Note: the PDK is modified. The flow below ran on ASAP7 with modified .lib files, in which the cells' delays, pin capacitances and power were randomly rescaled. The results are therefore not those of the original ASAP7. The other PDK files (.lef, .gds, wire RC) are unchanged.

===== config.mk =====
export PLATFORM = asap7
export DESIGN_NAME = ofdm_rx_sample_pacer_flat
export DESIGN_NICKNAME = d
export VERILOG_FILES = /design/src/rtl/ofdm_rx_sample_pacer_if.sv /design/src/rtl/ofdm_rx_sample_pacer.sv /design/src/flat_wrapper.sv
export SDC_FILE = /design/constraint.sdc
export NUM_CORES = 2
export LEC_CHECK = 0
export BUFFER_PORTS_ARGS = -buffer_cell BUFx2_ASAP7_75t_R
export CELL_PAD_IN_SITES_DETAIL_PLACEMENT = 0
export CELL_PAD_IN_SITES_GLOBAL_PLACEMENT = 2
export CORE_AREA = 1 1 68.5 55.2
export CORNER = WC
export DETAILED_ROUTE_END_ITERATION = 10
export DIE_AREA = 0 0 69.5 56.2
export PLACE_DENSITY_LB_ADDON = 0.3
export RECOVER_POWER = 25
export SKIP_CTS_REPAIR_TIMING = 1
export SLEW_MARGIN = 20
export SYNTH_ARGS = -nofsm -noshare
export SYNTH_HDL_FRONTEND = slang
export SYNTH_SLANG_ARGS = --single-unit
export WC_NLDM_LIB_FILES = /design/modified/asap7sc7p5t_AO_RVT_SS_nldm_211120.lib /design/modified/asap7sc7p5t_INVBUF_RVT_SS_nldm_220122.lib /design/modified/asap7sc7p5t_OA_RVT_SS_nldm_211120.lib /design/modified/asap7sc7p5t_SIMPLE_RVT_SS_nldm_211120.lib /design/modified/asap7sc7p5t_SEQ_RVT_SS_nldm_220123.lib

===== constraint.sdc =====
# times in ps, capacitances in fF
create_clock -name sys_clk -period 2050 [get_ports sys_clk]
set_clock_uncertainty 15 [all_clocks]
set_input_delay 410 -clock sys_clk [delete_from_list [all_inputs] [get_ports sys_clk]]
set_output_delay 410 -clock sys_clk [all_outputs]
set_load 10 [all_outputs]

===== src/rtl/ofdm_rx_sample_pacer_if.sv =====
// Sample-pair stream bundle for the OFDM RX pacer: push side (in_*) and
// paced output side (rx_*).
interface ofdm_rx_sample_pacer_if #(
   parameter int unsigned sample_bit_width_g = 12
);
   logic [sample_bit_width_g-1:0] in_i;
   logic [sample_bit_width_g-1:0] in_q;
   logic                          in_valid;
   logic                          in_ready;
   logic [sample_bit_width_g-1:0] rx_data_i;
   logic [sample_bit_width_g-1:0] rx_data_q;
   logic                          rx_data_valid;

   // Producer / consumer side of the pacer
   modport master (
      output in_i, in_q, in_valid,
      input  in_ready, rx_data_i, rx_data_q, rx_data_valid
   );

   // The pacer itself
   modport slave (
      input  in_i, in_q, in_valid,
      output in_ready, rx_data_i, rx_data_q, rx_data_valid
   );
endinterface


===== src/rtl/ofdm_rx_sample_pacer.sv =====
// OFDM RX sample pacer: buffers I/Q pairs in a FIFO and releases one pair
// per programmable strobe period once the FIFO has been primed.
module ofdm_rx_sample_pacer #(
   parameter int unsigned sample_bit_width_g = 12,
   parameter int unsigned fifo_depth_g       = 64,
   parameter int unsigned divider_width_g    = 8,
   parameter int unsigned prime_level_g      = 8
) (
   input  logic                             sys_clk,
   input  logic                             sys_rstn,
   input  logic                             sys_init,
   input  logic                             en,
   input  logic [divider_width_g-1:0]       cfg_divider,
   ofdm_rx_sample_pacer_if.slave            smp,
   output logic [$clog2(fifo_depth_g):0]    fill_level,
   output logic                             overflow,
   output logic                             underflow
);

   localparam int unsigned ptr_w  = $clog2(fifo_depth_g);
   localparam int unsigned fill_w = ptr_w + 1;
   localparam int unsigned dw     = divider_width_g;
   localparam int unsigned sw     = sample_bit_width_g;

   typedef enum logic [1:0] {
      IDLE  = 2'd0,
      PRIME = 2'd1,
      RUN   = 2'd2
   } state_t;

   state_t            state;
   state_t            state_nxt;
   logic [dw-1:0]     cnt;
   logic [dw-1:0]     cnt_nxt;
   logic [dw-1:0]     div_eff;
   logic              strobe;
   logic              push;
   logic              pop;
   logic              drop;
   logic              fifo_empty;
   logic              in_ready_int;

   logic [sw-1:0]     mem_i [fifo_depth_g];
   logic [sw-1:0]     mem_q [fifo_depth_g];
   logic [ptr_w-1:0]  wr_ptr;
   logic [ptr_w-1:0]  rd_ptr;
   logic [fill_w-1:0] fill;

   logic [sw-1:0]     rx_i;
   logic [sw-1:0]     rx_q;
   logic              rx_valid;

   // Divider values 0 and 1 behave as 2
   assign div_eff      = (cfg_divider < dw'(2)) ? dw'(2) : cfg_divider;
   assign in_ready_int = (fill < fill_w'(fifo_depth_g));
   assign fifo_empty   = (fill == '0);
   assign push         = smp.in_valid && in_ready_int && !sys_init;
   assign drop         = smp.in_valid && !in_ready_int;
   assign pop          = strobe && !fifo_empty && !sys_init;

   assign smp.in_ready      = in_ready_int;
   assign smp.rx_data_i     = rx_i;
   assign smp.rx_data_q     = rx_q;
   assign smp.rx_data_valid = rx_valid;
   assign fill_level        = fill;

   // Next-state and strobe generation; >= lets a shrunk divider fire at once
   always_comb begin
      state_nxt = state;
      cnt_nxt   = '0;
      strobe    = 1'b0;
      case (state)
         IDLE: begin
            if (en) state_nxt = PRIME;
         end
         PRIME: begin
            if (!en)                                   state_nxt = IDLE;
            else if (fill >= fill_w'(prime_level_g))   state_nxt = RUN;
         end
         RUN: begin
            if (!en) begin
               state_nxt = IDLE;
            end else if (cnt >= div_eff - dw'(1)) begin
               strobe = 1'b1;
            end else begin
               cnt_nxt = cnt + dw'(1);
            end
         end
         default: state_nxt = IDLE;
      endcase
      if (sys_init) begin
         state_nxt = IDLE;
         cnt_nxt   = '0;
      end
   end

   // State and strobe counter registers
   always_ff @(posedge sys_clk or negedge sys_rstn) begin
      if (!sys_rstn) begin
         state <= IDLE;
         cnt   <= '0;
      end else begin
         state <= state_nxt;
         cnt   <= cnt_nxt;
      end
   end

   // FIFO pointers and occupancy
   always_ff @(posedge sys_clk or negedge sys_rstn) begin
      if (!sys_rstn) begin
         wr_ptr <= '0;
         rd_ptr <= '0;
         fill   <= '0;
      end else if (sys_init) begin
         wr_ptr <= '0;
         rd_ptr <= '0;
         fill   <= '0;
      end else begin
         if (push) wr_ptr <= wr_ptr + ptr_w'(1);
         if (pop)  rd_ptr <= rd_ptr + ptr_w'(1);
         case ({push, pop})
            2'b10:   fill <= fill + fill_w'(1);
            2'b01:   fill <= fill - fill_w'(1);
            default: fill <= fill;
         endcase
      end
   end

   // Sample storage carries no reset; validity is tracked by the pointers
   always_ff @(posedge sys_clk) begin
      if (push) begin
         mem_i[wr_ptr] <= smp.in_i;
         mem_q[wr_ptr] <= smp.in_q;
      end
   end

   // Paced output: data holds between pulses
   always_ff @(posedge sys_clk or negedge sys_rstn) begin
      if (!sys_rstn) begin
         rx_i     <= '0;
         rx_q     <= '0;
         rx_valid <= 1'b0;
      end else if (sys_init) begin
         rx_valid <= 1'b0;
      end else begin
         rx_valid <= pop;
         if (pop) begin
            rx_i <= mem_i[rd_ptr];
            rx_q <= mem_q[rd_ptr];
         end
      end
   end

   // Sticky error flags
   always_ff @(posedge sys_clk or negedge sys_rstn) begin
      if (!sys_rstn) begin
         overflow  <= 1'b0;
         underflow <= 1'b0;
      end else if (sys_init) begin
         overflow  <= 1'b0;
         underflow <= 1'b0;
      end else begin
         if (drop)                 overflow  <= 1'b1;
         if (strobe && fifo_empty) underflow <= 1'b1;
      end
   end

endmodule


===== src/flat_wrapper.sv =====
// flat-port wrapper written by rule: the top's interface ports become plain ports
module ofdm_rx_sample_pacer_flat 
#(
   parameter int unsigned sample_bit_width_g = 12,
   parameter int unsigned fifo_depth_g       = 64,
   parameter int unsigned divider_width_g    = 8,
   parameter int unsigned prime_level_g      = 8
)
  (sys_clk, sys_rstn, sys_init, en, cfg_divider, fill_level, overflow, underflow, smp_in_i, smp_in_q, smp_in_valid, smp_in_ready, smp_rx_data_i, smp_rx_data_q, smp_rx_data_valid);
  ofdm_rx_sample_pacer_if #(.sample_bit_width_g(sample_bit_width_g)) smp_i ();
  input  logic sys_clk;
  input  logic sys_rstn;
  input  logic sys_init;
  input  logic en;
  input  logic [divider_width_g-1:0] cfg_divider;
  output logic [$clog2(fifo_depth_g):0] fill_level;
  output logic overflow;
  output logic underflow;
  input wire logic [$bits(smp_i.in_i)-1:0] smp_in_i;
  input wire logic [$bits(smp_i.in_q)-1:0] smp_in_q;
  input wire logic [$bits(smp_i.in_valid)-1:0] smp_in_valid;
  output wire logic [$bits(smp_i.in_ready)-1:0] smp_in_ready;
  output wire logic [$bits(smp_i.rx_data_i)-1:0] smp_rx_data_i;
  output wire logic [$bits(smp_i.rx_data_q)-1:0] smp_rx_data_q;
  output wire logic [$bits(smp_i.rx_data_valid)-1:0] smp_rx_data_valid;
  assign smp_i.in_i = smp_in_i;
  assign smp_i.in_q = smp_in_q;
  assign smp_i.in_valid = smp_in_valid;
  assign smp_in_ready = smp_i.in_ready;
  assign smp_rx_data_i = smp_i.rx_data_i;
  assign smp_rx_data_q = smp_i.rx_data_q;
  assign smp_rx_data_valid = smp_i.rx_data_valid;
  ofdm_rx_sample_pacer #(.sample_bit_width_g(sample_bit_width_g), .fifo_depth_g(fifo_depth_g), .divider_width_g(divider_width_g), .prime_level_g(prime_level_g)) u_core (.sys_clk(sys_clk), .sys_rstn(sys_rstn), .sys_init(sys_init), .en(en), .cfg_divider(cfg_divider), .smp(smp_i), .fill_level(fill_level), .overflow(overflow), .underflow(underflow));
endmodule

===== asap7_excerpts/config.mk =====
# From asap7/config.mk (excerpt)
# The design's config.mk overrides what is set with ?=.
export DONT_USE_CELLS          = *x1p*_ASAP7* *xp*_ASAP7*
export DONT_USE_CELLS          += SDF* ICG*
export IO_PLACER_H             ?= M4
export IO_PLACER_V             ?= M5
export PLACE_DENSITY ?= 0.60
export MIN_ROUTING_LAYER       ?= M2
export MIN_CLK_ROUTING_LAYER   ?= M4
export MAX_ROUTING_LAYER       ?= M7

===== asap7_excerpts/tech.lef =====
# From asap7/lef/asap7_tech_1x_201209.lef (excerpt)
LAYER M2
  TYPE ROUTING ;
  DIRECTION HORIZONTAL ;
  WIDTH 0.018 ;
  PITCH 0.045 0.036 ;
END M2
LAYER M3
  TYPE ROUTING ;
  DIRECTION VERTICAL ;
  PITCH 0.036 ;
  WIDTH 0.018 ;
END M3
LAYER M4
  TYPE ROUTING ;
  DIRECTION HORIZONTAL ;
  PITCH 0.048 ;
  WIDTH 0.024 ;
END M4
LAYER M5
  TYPE ROUTING ;
  DIRECTION VERTICAL ;
  PITCH 0.048 ;
  WIDTH 0.024 ;
END M5
LAYER M6
  TYPE ROUTING ;
  DIRECTION HORIZONTAL ;
  PITCH 0.064 ;
  WIDTH 0.032 ;
END M6
LAYER M7
  TYPE ROUTING ;
  DIRECTION VERTICAL ;
  PITCH 0.064 ;
  WIDTH 0.032 ;
  TYPE ROUTING ;
  DIRECTION VERTICAL ;
END M7
# From asap7/lef/asap7sc7p5t_28_R_1x_220121a.lef (excerpt)
SITE asap7sc7p5t
  CLASS CORE ;
  SIZE 0.054 BY 0.270 ;
END asap7sc7p5t

===== asap7_excerpts/setRC.tcl =====
# From asap7/setRC.tcl (excerpt)
# Resistance in kohm and capacitance in fF, per um of wire. Final timing uses extracted values instead.
set_layer_rc -layer M2 -resistance 4.62311E-02 -capacitance 1.84542E-01
set_layer_rc -layer M3 -resistance 3.63251E-02 -capacitance 1.53955E-01
set_layer_rc -layer M4 -resistance 2.03083E-02 -capacitance 1.89434E-01
set_layer_rc -layer M5 -resistance 1.93005E-02 -capacitance 1.71593E-01
set_layer_rc -layer M6 -resistance 1.18619E-02 -capacitance 1.76146E-01
set_layer_rc -layer M7 -resistance 1.25311E-02 -capacitance 1.47030E-01
set_wire_rc -signal -resistance 3.23151E-02 -capacitance 1.73323E-01
set_wire_rc -clock -resistance 5.13971E-02 -capacitance 1.44549E-01

===== asap7_excerpts/modified/cells.lib =====
/* Modified .lib (not the original ASAP7 values) */
/* Excerpt of the modified library that the flow read. Cells: for some kinds of gate, the type with
   the most instances after synthesis. Some cells of the worst setup path after synthesis are
   included. Delay tables are given for some arcs of that path, cut to the rows and columns near its
   slews and loads. Where several tables fit an arc's edges, the slowest sets its delay; tables that
   set no delay on this path are left out. The other tables are samples, cut to their first index
   points. Units and nominal conditions, the same in each file, are given once. Everything else is
   left out. */
/* /design/modified/asap7sc7p5t_AO_RVT_SS_nldm_211120.lib (modified) */
library (asap7sc7p5t_AO_RVT_SS_nldm_211120) {
  delay_model : table_lookup;
  capacitive_load_unit (1,ff);
  leakage_power_unit : "1pW";
  time_unit : "1ps";
  voltage_unit : "1V";
  input_threshold_pct_fall : 50;
  input_threshold_pct_rise : 50;
  nom_voltage : 0.63;
  output_threshold_pct_fall : 50;
  output_threshold_pct_rise : 50;
  slew_lower_threshold_pct_fall : 10;
  slew_lower_threshold_pct_rise : 10;
  slew_upper_threshold_pct_fall : 90;
  slew_upper_threshold_pct_rise : 90;
  lu_table_template (delay_template_7x7_x1) {
    variable_1 : input_net_transition;
    variable_2 : total_output_net_capacitance;
  }
  power_lut_template (power_template_7x7_x1) {
    variable_1 : input_transition_time;
    variable_2 : total_output_net_capacitance;
  }
  cell (AO21x1_ASAP7_75t_R) {
    area : 0.08748;
    leakage_power () {
      value : 1180.72;
    }
    pin (Y) {
      direction : output;
      function : "(A1 * A2) + (B)";
      timing () {
        related_pin : "A1";
        timing_sense : positive_unate;
        timing_type : combinational;
        cell_fall (delay_template_7x7_x1) {
          index_1 ("20, 40");
          index_2 ("0.72, 1.44");
          values ( \
            "58.7354, 66.7192", \
            "69.0943, 77.1281" \
          );
        }
      }
      internal_power () {
        related_pin : "B";
        when : "(!A1 * !A2)";
        rise_power (power_template_7x7_x1) {
          index_1 ("5, 10, 20");
          index_2 ("0.72, 1.44");
          values ( \
            "0.0561458, 0.0579877", \
            "0.0545195, 0.0564326", \
            "0.0515292, 0.053222" \
          );
        }
      }
    }
    pin (A1) {
      direction : input;
      capacitance : 0.43733;
    }
    pin (A2) {
      direction : input;
      capacitance : 0.449014;
    }
    pin (B) {
      direction : input;
      capacitance : 0.44977;
    }
  }
}
/* /design/modified/asap7sc7p5t_INVBUF_RVT_SS_nldm_220122.lib (modified) */
library (asap7sc7p5t_INVBUF_RVT_SS_nldm_211120) {
  lu_table_template (delay_template_7x7_x1) {
    variable_1 : input_net_transition;
    variable_2 : total_output_net_capacitance;
  }
  cell (BUFx2_ASAP7_75t_R) {
    area : 0.0729;
    leakage_power () {
      value : 1169.26;
    }
    pin (Y) {
      direction : output;
      function : "A";
      timing () {
        related_pin : "A";
        timing_sense : positive_unate;
        timing_type : combinational;
        cell_rise (delay_template_7x7_x1) {
          index_1 ("10, 20, 40");
          index_2 ("5.76, 11.52, 23.04");
          values ( \
            "42.4224, 61.749, 99.7442", \
            "46.1851, 65.4359, 103.547", \
            "53.2246, 72.389, 110.51" \
          );
        }
      }
    }
    pin (A) {
      direction : input;
      capacitance : 0.481175;
    }
  }
  cell (INVx1_ASAP7_75t_R) {
    area : 0.04374;
    leakage_power () {
      value : 346.507;
    }
    pin (Y) {
      direction : output;
      function : "!A";
      timing () {
        related_pin : "A";
        timing_sense : negative_unate;
        timing_type : combinational;
        cell_rise (delay_template_7x7_x1) {
          index_1 ("10, 20, 40, 80");
          index_2 ("0.72, 1.44, 2.88");
          values ( \
            "16.1536, 22.6666, 35.4537", \
            "20.9898, 27.6397, 40.4555", \
            "27.8314, 37.0202, 50.93", \
            "36.8873, 49.6821, 68.8951" \
          );
        }
      }
    }
    pin (A) {
      direction : input;
      capacitance : 0.572978;
    }
  }
}
/* /design/modified/asap7sc7p5t_OA_RVT_SS_nldm_211120.lib (modified) */
library (asap7sc7p5t_OA_RVT_SS_nldm_211120) {
  lu_table_template (delay_template_7x7_x1) {
    variable_1 : input_net_transition;
    variable_2 : total_output_net_capacitance;
  }
  cell (OA211x2_ASAP7_75t_R) {
    area : 0.11664;
    leakage_power () {
      value : 1459.07;
    }
    pin (Y) {
      direction : output;
      function : "(A1 * B * C) + (A2 * B * C)";
      timing () {
        related_pin : "B";
        timing_sense : positive_unate;
        timing_type : combinational;
        when : "(A1 * A2 * C)";
        cell_fall (delay_template_7x7_x1) {
          index_1 ("10, 20");
          index_2 ("1.44, 2.88, 5.76");
          values ( \
            "71.2233, 79.3784, 92.1931", \
            "75.4187, 83.5704, 96.3652" \
          );
        }
      }
    }
    pin (A1) {
      direction : input;
      capacitance : 0.511345;
    }
    pin (A2) {
      direction : input;
      capacitance : 0.543985;
    }
    pin (B) {
      direction : input;
      capacitance : 0.412384;
    }
    pin (C) {
      direction : input;
      capacitance : 0.423926;
    }
  }
}
/* /design/modified/asap7sc7p5t_SIMPLE_RVT_SS_nldm_211120.lib (modified) */
library (asap7sc7p5t_SIMPLE_RVT_SS_nldm_211120) {
  lu_table_template (delay_template_7x7_x1) {
    variable_1 : input_net_transition;
    variable_2 : total_output_net_capacitance;
  }
  power_lut_template (power_template_7x7_x1) {
    variable_1 : input_transition_time;
    variable_2 : total_output_net_capacitance;
  }
  cell (AND2x2_ASAP7_75t_R) {
    area : 0.08748;
    leakage_power () {
      value : 835.63;
    }
    pin (Y) {
      direction : output;
      function : "(A * B)";
      timing () {
        related_pin : "A";
        timing_sense : positive_unate;
        timing_type : combinational;
        cell_rise (delay_template_7x7_x1) {
          index_1 ("20, 40");
          index_2 ("1.44, 2.88, 5.76");
          values ( \
            "31.0868, 36.5207, 46.1298", \
            "35.7607, 41.127, 50.7294" \
          );
        }
      }
    }
    pin (A) {
      direction : input;
      capacitance : 0.53252;
    }
    pin (B) {
      direction : input;
      capacitance : 0.583562;
    }
  }
  cell (FAx1_ASAP7_75t_R) {
    area : 0.20412;
    leakage_power () {
      value : 1925.63;
    }
    pin (CON) {
      direction : output;
      function : "(!A * !B) + (!A * !CI) + (!B * !CI)";
      timing () {
        related_pin : "CI";
        timing_sense : negative_unate;
        timing_type : combinational;
        when : "(A * !B)";
        cell_fall (delay_template_7x7_x1) {
          index_1 ("10, 20");
          index_2 ("2.88, 5.76");
          values ( \
            "43.1021, 69.8136", \
            "46.4821, 73.1795" \
          );
        }
      }
    }
    pin (SN) {
      direction : output;
      function : "(A * B * !CI) + (A * !B * CI) + (!A * B * CI) + (!A * !B * !CI)";
    }
    pin (A) {
      direction : input;
      capacitance : 1.79912;
    }
    pin (B) {
      direction : input;
      capacitance : 1.96855;
    }
    pin (CI) {
      direction : input;
      capacitance : 1.49383;
    }
  }
  cell (NAND2x1_ASAP7_75t_R) {
    area : 0.08748;
    leakage_power () {
      value : 530.348;
    }
    pin (Y) {
      direction : output;
      function : "(!A) + (!B)";
      timing () {
        related_pin : "A";
        timing_sense : negative_unate;
        timing_type : combinational;
        cell_rise (delay_template_7x7_x1) {
          index_1 ("5, 10");
          index_2 ("0.72, 1.44, 2.88");
          values ( \
            "24.7578, 32.6081, 47.978", \
            "27.4772, 35.395, 50.8287" \
          );
        }
      }
    }
    pin (A) {
      direction : input;
      capacitance : 0.813911;
    }
    pin (B) {
      direction : input;
      capacitance : 0.813511;
    }
  }
  cell (NOR2x1_ASAP7_75t_R) {
    area : 0.08748;
    leakage_power () {
      value : 568.063;
    }
    pin (Y) {
      direction : output;
      function : "(!A * !B)";
      timing () {
        related_pin : "A";
        timing_sense : negative_unate;
        timing_type : combinational;
        cell_rise (delay_template_7x7_x1) {
          index_1 ("5, 10");
          index_2 ("0.72, 1.44, 2.88");
          values ( \
            "17.5703, 23.4294, 35.0198", \
            "19.6268, 25.5294, 37.1674" \
          );
        }
      }
      internal_power () {
        related_pin : "B";
        rise_power (power_template_7x7_x1) {
          index_1 ("5, 10");
          index_2 ("0.72, 1.44");
          values ( \
            "0.118182, 0.119902", \
            "0.115013, 0.117076" \
          );
        }
      }
    }
    pin (A) {
      direction : input;
      capacitance : 0.949607;
    }
    pin (B) {
      direction : input;
      capacitance : 0.965211;
    }
  }
  cell (OR3x1_ASAP7_75t_R) {
    area : 0.08748;
    leakage_power () {
      value : 660.957;
    }
    pin (Y) {
      direction : output;
      function : "(A) + (B) + (C)";
    }
    pin (A) {
      direction : input;
      capacitance : 0.483278;
    }
    pin (B) {
      direction : input;
      capacitance : 0.449595;
    }
    pin (C) {
      direction : input;
      capacitance : 0.450053;
    }
  }
  cell (OR5x1_ASAP7_75t_R) {
    area : 0.11664;
    pin (Y) {
      direction : output;
      function : "(A) + (B) + (C) + (D) + (E)";
      timing () {
        related_pin : "D";
        timing_sense : positive_unate;
        timing_type : combinational;
        cell_fall (delay_template_7x7_x1) {
          index_1 ("10, 20");
          index_2 ("0.72, 1.44, 2.88");
          values ( \
            "72.7905, 80.0898, 91.604", \
            "74.8, 82.0978, 93.6229" \
          );
        }
      }
    }
    pin (A) {
      direction : input;
      capacitance : 0.425091;
    }
    pin (B) {
      direction : input;
      capacitance : 0.38257;
    }
    pin (C) {
      direction : input;
      capacitance : 0.381211;
    }
    pin (D) {
      direction : input;
      capacitance : 0.382337;
    }
    pin (E) {
      direction : input;
      capacitance : 0.41507;
    }
  }
  cell (TIEHIx1_ASAP7_75t_R) {
    area : 0.04374;
    leakage_power () {
      value : 0.496549;
    }
    pin (H) {
      direction : output;
      function : "1";
    }
  }
  cell (XNOR2x2_ASAP7_75t_R) {
    area : 0.16038;
    leakage_power () {
      value : 1311.98;
    }
    pin (Y) {
      direction : output;
      function : "(A * B) + (!A * !B)";
      timing () {
        related_pin : "A";
        timing_sense : positive_unate;
        timing_type : combinational;
        when : "B";
        cell_rise (delay_template_7x7_x1) {
          index_1 ("5, 10");
          index_2 ("1.44, 2.88, 5.76");
          values ( \
            "38.6711, 45.8078, 58.1389", \
            "40.276, 47.4152, 59.7475" \
          );
        }
      }
    }
    pin (A) {
      direction : input;
      capacitance : 1.03752;
    }
    pin (B) {
      direction : input;
      capacitance : 0.98761;
    }
  }
}
/* /design/modified/asap7sc7p5t_SEQ_RVT_SS_nldm_220123.lib (modified) */
library (asap7sc7p5t_SEQ_RVT_SS_nldm_220123) {
  lu_table_template (delay_template_7x7) {
    variable_1 : input_net_transition;
    variable_2 : total_output_net_capacitance;
  }
  power_lut_template (passive_power_template_7x1) {
    variable_1 : input_transition_time;
  }
  cell (DFFHQNx1_ASAP7_75t_R) {
    area : 0.2916;
    leakage_power () {
      value : 1353.74;
    }
    pin (QN) {
      direction : output;
      function : "IQN";
      timing () {
        related_pin : "CLK";
        timing_sense : non_unate;
        timing_type : rising_edge;
        cell_rise (delay_template_7x7) {
          index_1 ("5, 10, 20");
          index_2 ("0.72, 1.44, 2.88");
          values ( \
            "86.8058, 96.4337, 112.199", \
            "89.0826, 98.704, 114.477", \
            "93.7197, 103.335, 119.102" \
          );
        }
      }
    }
    pin (CLK) {
      direction : input;
      capacitance : 0.366243;
      internal_power () {
        when : "(!D * !QN)";
        fall_power (passive_power_template_7x1) {
          index_1 ("5, 10");
          values ( \
            "0.315911, 0.314439" \
          );
        }
      }
    }
    pin (D) {
      direction : input;
      capacitance : 0.430275;
    }
    ff (IQN,IQNN) {
      clocked_on : "CLK";
      next_state : "!D";
    }
  }
}

(results with the modified .lib)
Yosys cells after proc, flatten, opt, wreduce, memory -nomap -nowiden
Memories as Yosys holds them, arrays and structs flattened. A register that Yosys moved wholly into a read port is not among the register bits.
Index checks and enable logic that the tools add are counted.
- flip-flop bits (word level): 32
- bits in latches: 0
- bits in writable memories: 1536
- ROM bits: 0
- input port bits: 37
- output and inout bits: 35
- logic and storage cells: 75
- memories: 2
- $add $sub $neg: 6
- multipliers: 0
- div/mod/pow operators: 0
- order comparisons: 4
- eq/ne operators: 7
- shift operators: 0
- muxes and demuxes: 27
- bitwise logic cells: 1
- reduce and logical (&&, ||, !) cells: 20
- memory list (name ; words ; bits a word ; rd ports ; clocked after memory_dff ; write ports ; line ; text):
    u_core.mem_i ; 64 ; 12 ; 1 ; 1 ; 1 ; ofdm_rx_sample_pacer.sv:43 ; logic [sw-1:0] mem_i [fifo_depth_g];
    u_core.mem_q ; 64 ; 12 ; 1 ; 1 ; 1 ; ofdm_rx_sample_pacer.sv:44 ; logic [sw-1:0] mem_q [fifo_depth_g];
- operators with widths (cell ; count):
    8-bit two-way mux ; 5
    6-bit two-way mux ; 4
    7-bit case mux with 2 select lines ; 1
    6-bit by 1-bit adder with 6-bit output, second input constant ; 2
    1-bit two-way mux ; 10
    2-bit two-way mux ; 5
    8-bit by 1-bit adder with 8-bit output, second input constant ; 1
    8-bit >= comparator ; 1
    8-bit by 2-bit less-than comparator with 1-bit output, second input constant ; 1
    2-bit nonzero test ; 4
    8-bit by 1-bit subtractor with 8-bit output, second input constant ; 1
    7-bit by 1-bit adder with 7-bit output, second input constant ; 1
    7-bit by 4-bit >= comparator with 1-bit output, second input constant ; 1
    7-bit logical NOT ; 1
    7-bit less-than comparator, second input constant ; 1
    7-bit two-way mux ; 1
    7-bit by 1-bit subtractor with 7-bit output, second input constant ; 1
    1-bit logical AND ; 6
    3-bit inequality test, second input constant ; 2
    2-bit case mux with 3 select lines ; 1
    1-bit logical NOT ; 5
    2-bit by 1-bit equality test with 1-bit output, second input constant ; 2
    2-bit equality test, second input constant ; 2
    4-bit by 3-bit inequality test with 1-bit output, second input constant ; 1
    5 further kinds ; 5

Logic depth before layout (Yosys ltp)
- depth after elaboration: 12
- gate-level depth with buffers: 20

Worst setup path after synthesis
Ideal clock, no wire load.
- path type: input-to-reg
- start point: in cfg_divider[1]
- end point: reg u_core.fill[6] (netlist: u_core.fill_level[6])
- library setup time: 45.2 ps
- arrival: 1430.5 ps
- slack: 559.3 ps
- stages: 20
- path buffers: 6
- path through: BUFx6f > OR5x1 > BUFx3 > OR3x2 > AND2x4 > AO222x2 > OR5x1 > AO21x1 > BUFx6f > INVx8 > BUFx12f > BUFx2 > BUFx3 > AND2x2 > FAx1 > OR4x1 > OR3x1 > OA211x2 > INVx1 > AND4x1
- longest elaborated chain between the ends: 12
- RTL lines (item ; line ; text):
    start, declared ; flat_wrapper.sv:15 ; input logic [divider_width_g-1:0] cfg_divider;
    8-bit by 2-bit less-than comparator with 1-bit output ; ofdm_rx_sample_pacer.sv:54 ; assign div_eff = (cfg_divider < dw'(2)) ? dw'(2) : cfg_divider;
    8-bit two-way mux (*) ; ofdm_rx_sample_pacer.sv:54 ;
    8-bit by 1-bit subtractor with 8-bit output (*) ; ofdm_rx_sample_pacer.sv:83 ; end else if (cnt >= div_eff - dw'(1)) begin
    8-bit >= comparator (*) ; ofdm_rx_sample_pacer.sv:83 ;
    1-bit two-way mux (*) ; ofdm_rx_sample_pacer.sv:83 ;
    1-bit two-way mux (*) ; ofdm_rx_sample_pacer.sv:81 ; if (!en) begin
    1-bit two-way mux (*) ; ofdm_rx_sample_pacer.sv:72 ; case (state)
    1-bit logical AND (*) (2 in series) ; ofdm_rx_sample_pacer.sv:59 ; assign pop = strobe && !fifo_empty && !sys_init;
    2-bit by 1-bit equality test with 1-bit output / 2-bit equality test (equally long branches) ; ofdm_rx_sample_pacer.sv:121 ; case ({push, pop})
    7-bit case mux with 2 select lines ; ofdm_rx_sample_pacer.sv:121 ;
    7-bit two-way mux ; ofdm_rx_sample_pacer.sv:114 ; end else if (sys_init) begin
    end signal, assigned ; ofdm_rx_sample_pacer.sv:122 ; 2'b10: fill <= fill + fill_w'(1);
    end signal, assigned ; ofdm_rx_sample_pacer.sv:123 ; 2'b01: fill <= fill - fill_w'(1);
    end signal, assigned ; ofdm_rx_sample_pacer.sv:124 ; default: fill <= fill;
    end, declared ; ofdm_rx_sample_pacer.sv:47 ; logic [fill_w-1:0] fill;
Mark *: on every way between the ends. The rest lies on a longest branch, timed or not.
A chain may end at the register's enable or synchronous reset.

Worst setup path in the final report
Same ends and word-level chain as after synthesis.

Use of the excerpt's cells after synthesis
- instances and area (cell ; count ; area (µm²)):
    AO21x1 ; 1910 ; 167.087
    NOR2x1 ; 1566 ; 136.994
    DFFHQNx1 ; 1536 ; 447.898
    BUFx2 ; 839 ; 61.163
    INVx1 ; 475 ; 20.776
    NAND2x1 ; 448 ; 39.191
    OA211x2 ; 436 ; 50.855
    AND2x2 ; 401 ; 35.079
    OR3x1 ; 332 ; 29.043
    XNOR2x2 ; 10 ; 1.604
    OR5x1 ; 4 ; 0.467
    FAx1 ; 1 ; 0.204
    TIEHIx1 ; 1 ; 0.044
    types not in the excerpt (30) ; 784 ; 96.724
    total ; 8743 ; 1087.129

Worst setup path after synthesis, arc by arc
Ideal clock, no wire load.
- path type: input-to-reg
- input arrival: 410.0 ps
- arcs (cell ; arc ; edge in and out ; input slew (ps) ; fanout ; load capacitance (fF) ; cell delay (ps) ; output arrival (ps)):
    BUFx6f ; A -> Y ; fall -> fall ; 0.0 ; 9 ; 5.35 ; 25.2 ; 435.2
    OR5x1 ; D -> Y ; fall -> fall ; 16.8 ; 1 ; 0.56 ; 72.5 ; 507.8
    BUFx3 ; A -> Y ; fall -> fall ; 25.1 ; 5 ; 3.61 ; 37.8 ; 545.5
    OR3x2 ; C -> Y ; fall -> fall ; 20.3 ; 4 ; 3.82 ; 69.2 ; 614.8
    AND2x4 ; A -> Y ; fall -> fall ; 36.8 ; 2 ; 1.36 ; 36.1 ; 650.8
    AO222x2 ; A2 -> Y ; fall -> fall ; 11.2 ; 1 ; 0.42 ; 108.5 ; 759.3
    OR5x1 ; E -> Y ; fall -> fall ; 34.9 ; 2 ; 0.88 ; 79.9 ; 839.2
    AO21x1 ; A1 -> Y ; fall -> fall ; 28.8 ; 1 ; 1.06 ; 67.1 ; 906.3
    BUFx6f ; A -> Y ; fall -> fall ; 32.4 ; 8 ; 7.88 ; 39.7 ; 946.0
    INVx8 ; A -> Y ; fall -> rise ; 21.4 ; 3 ; 3.55 ; 18.1 ; 964.1
    BUFx12f ; A -> Y ; rise -> rise ; 18.2 ; 10 ; 7.55 ; 27.9 ; 992.0
    BUFx2 ; A -> Y ; rise -> rise ; 16.7 ; 10 ; 5.91 ; 45.5 ; 1037.4
    BUFx3 ; A -> Y ; rise -> rise ; 48.8 ; 10 ; 6.64 ; 49.9 ; 1087.3
    AND2x2 ; A -> Y ; rise -> rise ; 39.2 ; 1 ; 1.49 ; 35.8 ; 1123.0
    FAx1 ; CI -> CON ; rise -> fall ; 19.3 ; 5 ; 2.92 ; 46.7 ; 1169.7
    OR4x1 ; C -> Y ; fall -> fall ; 128.8 ; 2 ; 1.02 ; 79.1 ; 1248.8
    OR3x1 ; C -> Y ; fall -> fall ; 28.7 ; 1 ; 0.41 ; 46.9 ; 1295.6
    OA211x2 ; B -> Y ; fall -> fall ; 18.4 ; 1 ; 0.57 ; 69.8 ; 1365.4
    INVx1 ; A -> Y ; fall -> rise ; 26.3 ; 1 ; 0.63 ; 22.2 ; 1387.6
    AND4x1 ; D -> Y ; rise -> rise ; 24.6 ; 1 ; 0.43 ; 42.8 ; 1430.5
- arrival: 1430.5 ps
- required time: 1989.8 ps
- slack: 559.3 ps

(results with the modified .lib)
==> results.yml <==
synthesis:
  syn_inst: 8743
  async_reset_ff_share_pct: 3.52
  syn_area_sq_um: 1090
  syn_area_per_cell_sq_um: 0.124
  yosysMostFrequentCell: "AO21x1"
  synthFlopType: "DFFHQNx1"
  ys_ff_latch: 1592
  synth_top_area_share_pct: 41.2
  synth.top_cells.by_count: "1,910 x AO21x1, 1,566 x NOR2x1, 1,536 x DFFHQNx1, 839 x BUFx2, 475 x INVx1"
  synth-seq-area-share_pct: 43.2
  yosysWarnings: 1
  synth_area_leaders: "DFFHQNx1 41%, AO21x1 15%, NOR2x1 13%"
  yosysTopAreaCell: "DFFHQNx1"
  synth_cell_types: 43
power:
  pwr-share-clk_pct: 43.2
  power_frac_comb_pct: 8.2
  peakVddDrop_v: 0.000759
  power_mw: 1.12
  switchingPower_mw: 0.302
  p_leak_nw: 8050
  power_density_nw_per_um2: 1000
  intPower_mw: 0.811
  switching_share_pct: 27.0
  p_seq_share_pct: 48.6
drt:
  wirelength_m2_microns: 14200
  routed_wl_microns: 30100
  wl_per_cell_microns: 3.35
  ant_nets: 0
  dr_wl_m3_microns: 13400
  drt_first_pass_iters: 4
  m4_length_microns: 2080
  num_vias: 74400
  drt-initial-drc-count: 1498
  vias_per_cell: 8.29
  post-route-drc-count: 0
global_routing:
  grt_max_degree: 84
  grt_pass1_vias: 63400
  grt_usage_pct: 8.90
  grt_pass1_wl_microns: 42100
  overflow: 0
sta:
  fin_crit_ps: 1409
  rsz0062_at_grt: "false"
  slew_headroom_pct: -47.5
  fin_crit_sh_pct: 68.7
  whs_ps: 104
  tns_ps: 0
  timing.final.hold_violations: 0
  worst_pin_slew_ps: 472
  max_freq_ghz: 0.710
  finalMaxSlewViolations: 637
  setup_viol: 0
cts:
  cts_max_level: 3
  numCtsBuffers: 90
  path_clk_slew_ps: 21
  cts_tree: "built"
  clock_path_buffers: 3
  insertion_delay_ps: 149
  clkSinkCount: 1592
  ctsRootBufferMaster: "BUFx16f"
die:
  rows: 200
  ios: 72
  die_h_microns: 56.2
  initial_utilization_pct: 29.8
  core_sq_um: 3640
  die_x_microns: 69.5
  dieArea_sq_um: 3910
worst_setup_path:
  start_kind: "primary input"
  slowest_stage: "AO21x2"
  max_stage_delay_ps: 139
  cp_top_family: "simple AND/OR/NAND/NOR gates"
  critPathBufInv: 3
  crit_path_frequent_cell: "OR5x1"
  crit_chain: "BUFx2 -> OR5x1 -> OR3x2 -> AND2x4 -> AO222x2 -> OR5x1 -> AO21x2 -> INVx8 -> AND2x2 -> FAx1 -> OR4x1 -> OR3x1 -> OA211x2 -> INVx1 -> AND4x1"
  path_depth: 15
  crit_fanout: 30
  endpoint_kind: "flop"
  crit_type: "in -> reg"
  reg2reg_depth: 13
  critPathArrivalTime_ps: 1496
  crit_required_ps: 2137
finish:
  fin_util_pct: 30.8
  fin_area_sq_um: 1120
  syn_to_final_growth_pct: 3.17
  fin_nets: 8340
  diodes: 0
  drive_gt1_share_pct: 18.2
place:
  io_buffer_count: 71
  hpwl_microns: 17900
  gp_congestion: 0.567
  dpl_cell_area_sq_um: 1070
flow_run:
  cap_violations: 0
worst_hold_path:
  min_delay_path_depth: 1
  hold_class: "reg -> reg"
status:
  violations: "slew limit"
  status: "finished, violations left"
-- area by class of cell --
| class | instances | area (sq um) |
|---|---|---|
| multi-input combinational | 5818 | 534 |
| fill | 16300 | 2520 |
| timing repair buffer | 267 | 28.9 |
| tie | 56 | 2.45 |
| sequential | 1592 | 469 |
| clock buffer | 117 | 43.9 |
| clock inverter | 47 | 4.53 |
| inverter | 477 | 21.1 |
| tap | 602 | 17.6 |
-- sequential cells by signal, summed over array words and instances (netlist names) --
signal	count
u_core.mem_q	768
u_core.fill_level	7
u_core.state	2
u_core.rd_ptr	6
u_core.underflow	1
u_core.smp.rx_data_valid	1
u_core.overflow	1
u_core.smp.rx_data_i	12
u_core.cnt	8
u_core.smp.rx_data_q	12
u_core.mem_i	768
u_core.wr_ptr	6
-- path summary, 6_finish.rpt --
kind                                               from                                  end  slack, ps
max                                      cfg_divider[1]     u_core.fill_level[6]$_DFFE_PN0P_        641
min                        u_core.underflow$_DFFE_PN0P_         u_core.underflow$_DFFE_PN0P_        104
min reg2reg                u_core.underflow$_DFFE_PN0P_         u_core.underflow$_DFFE_PN0P_        104
min in group asynchronous                      sys_rstn          u_core.state[1]$_DFFE_PN0P_        270
max in group asynchronous                      sys_rstn  u_core.smp.rx_data_i[7]$_DFFE_PN0P_       1534
max reg2reg                     u_core.cnt[0]$_DFF_PN0_     u_core.fill_level[6]$_DFFE_PN0P_        844
-- cells in the final DEF (no fill, tap or decap), types with 59 or more instances in the layout --
cell,n
BUFx24,93
BUFx6f,59
AND2x2,401
BUFx3,125
NAND2x1,448
DFFHQNx1,1536
AND3x1,246
OA21x2,205
OA211x2,436
OAI21x1,178
AO21x1,1909
INVx1,469
BUFx2,78
NOR2x1,1566
OR3x1,332
-- stage by stage --
stage / cells / setup slack (ps)
floorplan: 8798 / 559
global placement: 8792 / 503
detailed placement: 8794 / 507
CTS: 8958 / 675
global route: 8976 / 636
finish: 8976 / 641
-- power groups by stage --
| stage | clock network [mW] | registers (mW) | logic (mW) |
|---|---|---|---|
| floorplan | 0 | 0.560 | 0.0778 |
| global placement | 0 | 0.561 | 0.0910 |
| detailed placement | 0 | 0.561 | 0.0913 |
| CTS | 0.493 | 0.545 | 0.0918 |
| global route | 0.516 | 0.546 | 0.0972 |
| finish | 0.484 | 0.545 | 0.0914 |
-- cell families after synthesis --
family | count (synthesis) | synth area share, %
fa+ha+maj | 1 | 0.0188
flops | 1592 | 43.2
compound gates | 2756 | 24.3
other cells | 1 | 0.00402
buf+inv | 1332 | 7.73
simple gates | 3049 | 24.6
xor+xnor | 12 | 0.177
-- layer usage --
metal / vias up / track usage, % / part of all wire, %
M1: 27900 / - / -
M2: 43000 / 23.8 / 47
M3: 3277 / 16.9 / 45
M4: 236 / 1.78 / 6.9
M5: 2 / 0.874 / 1.3
M6: 0 / 0 / 0
M7: - / 0 / 0
No activity file was read; power rests on OpenSTA's default activity.
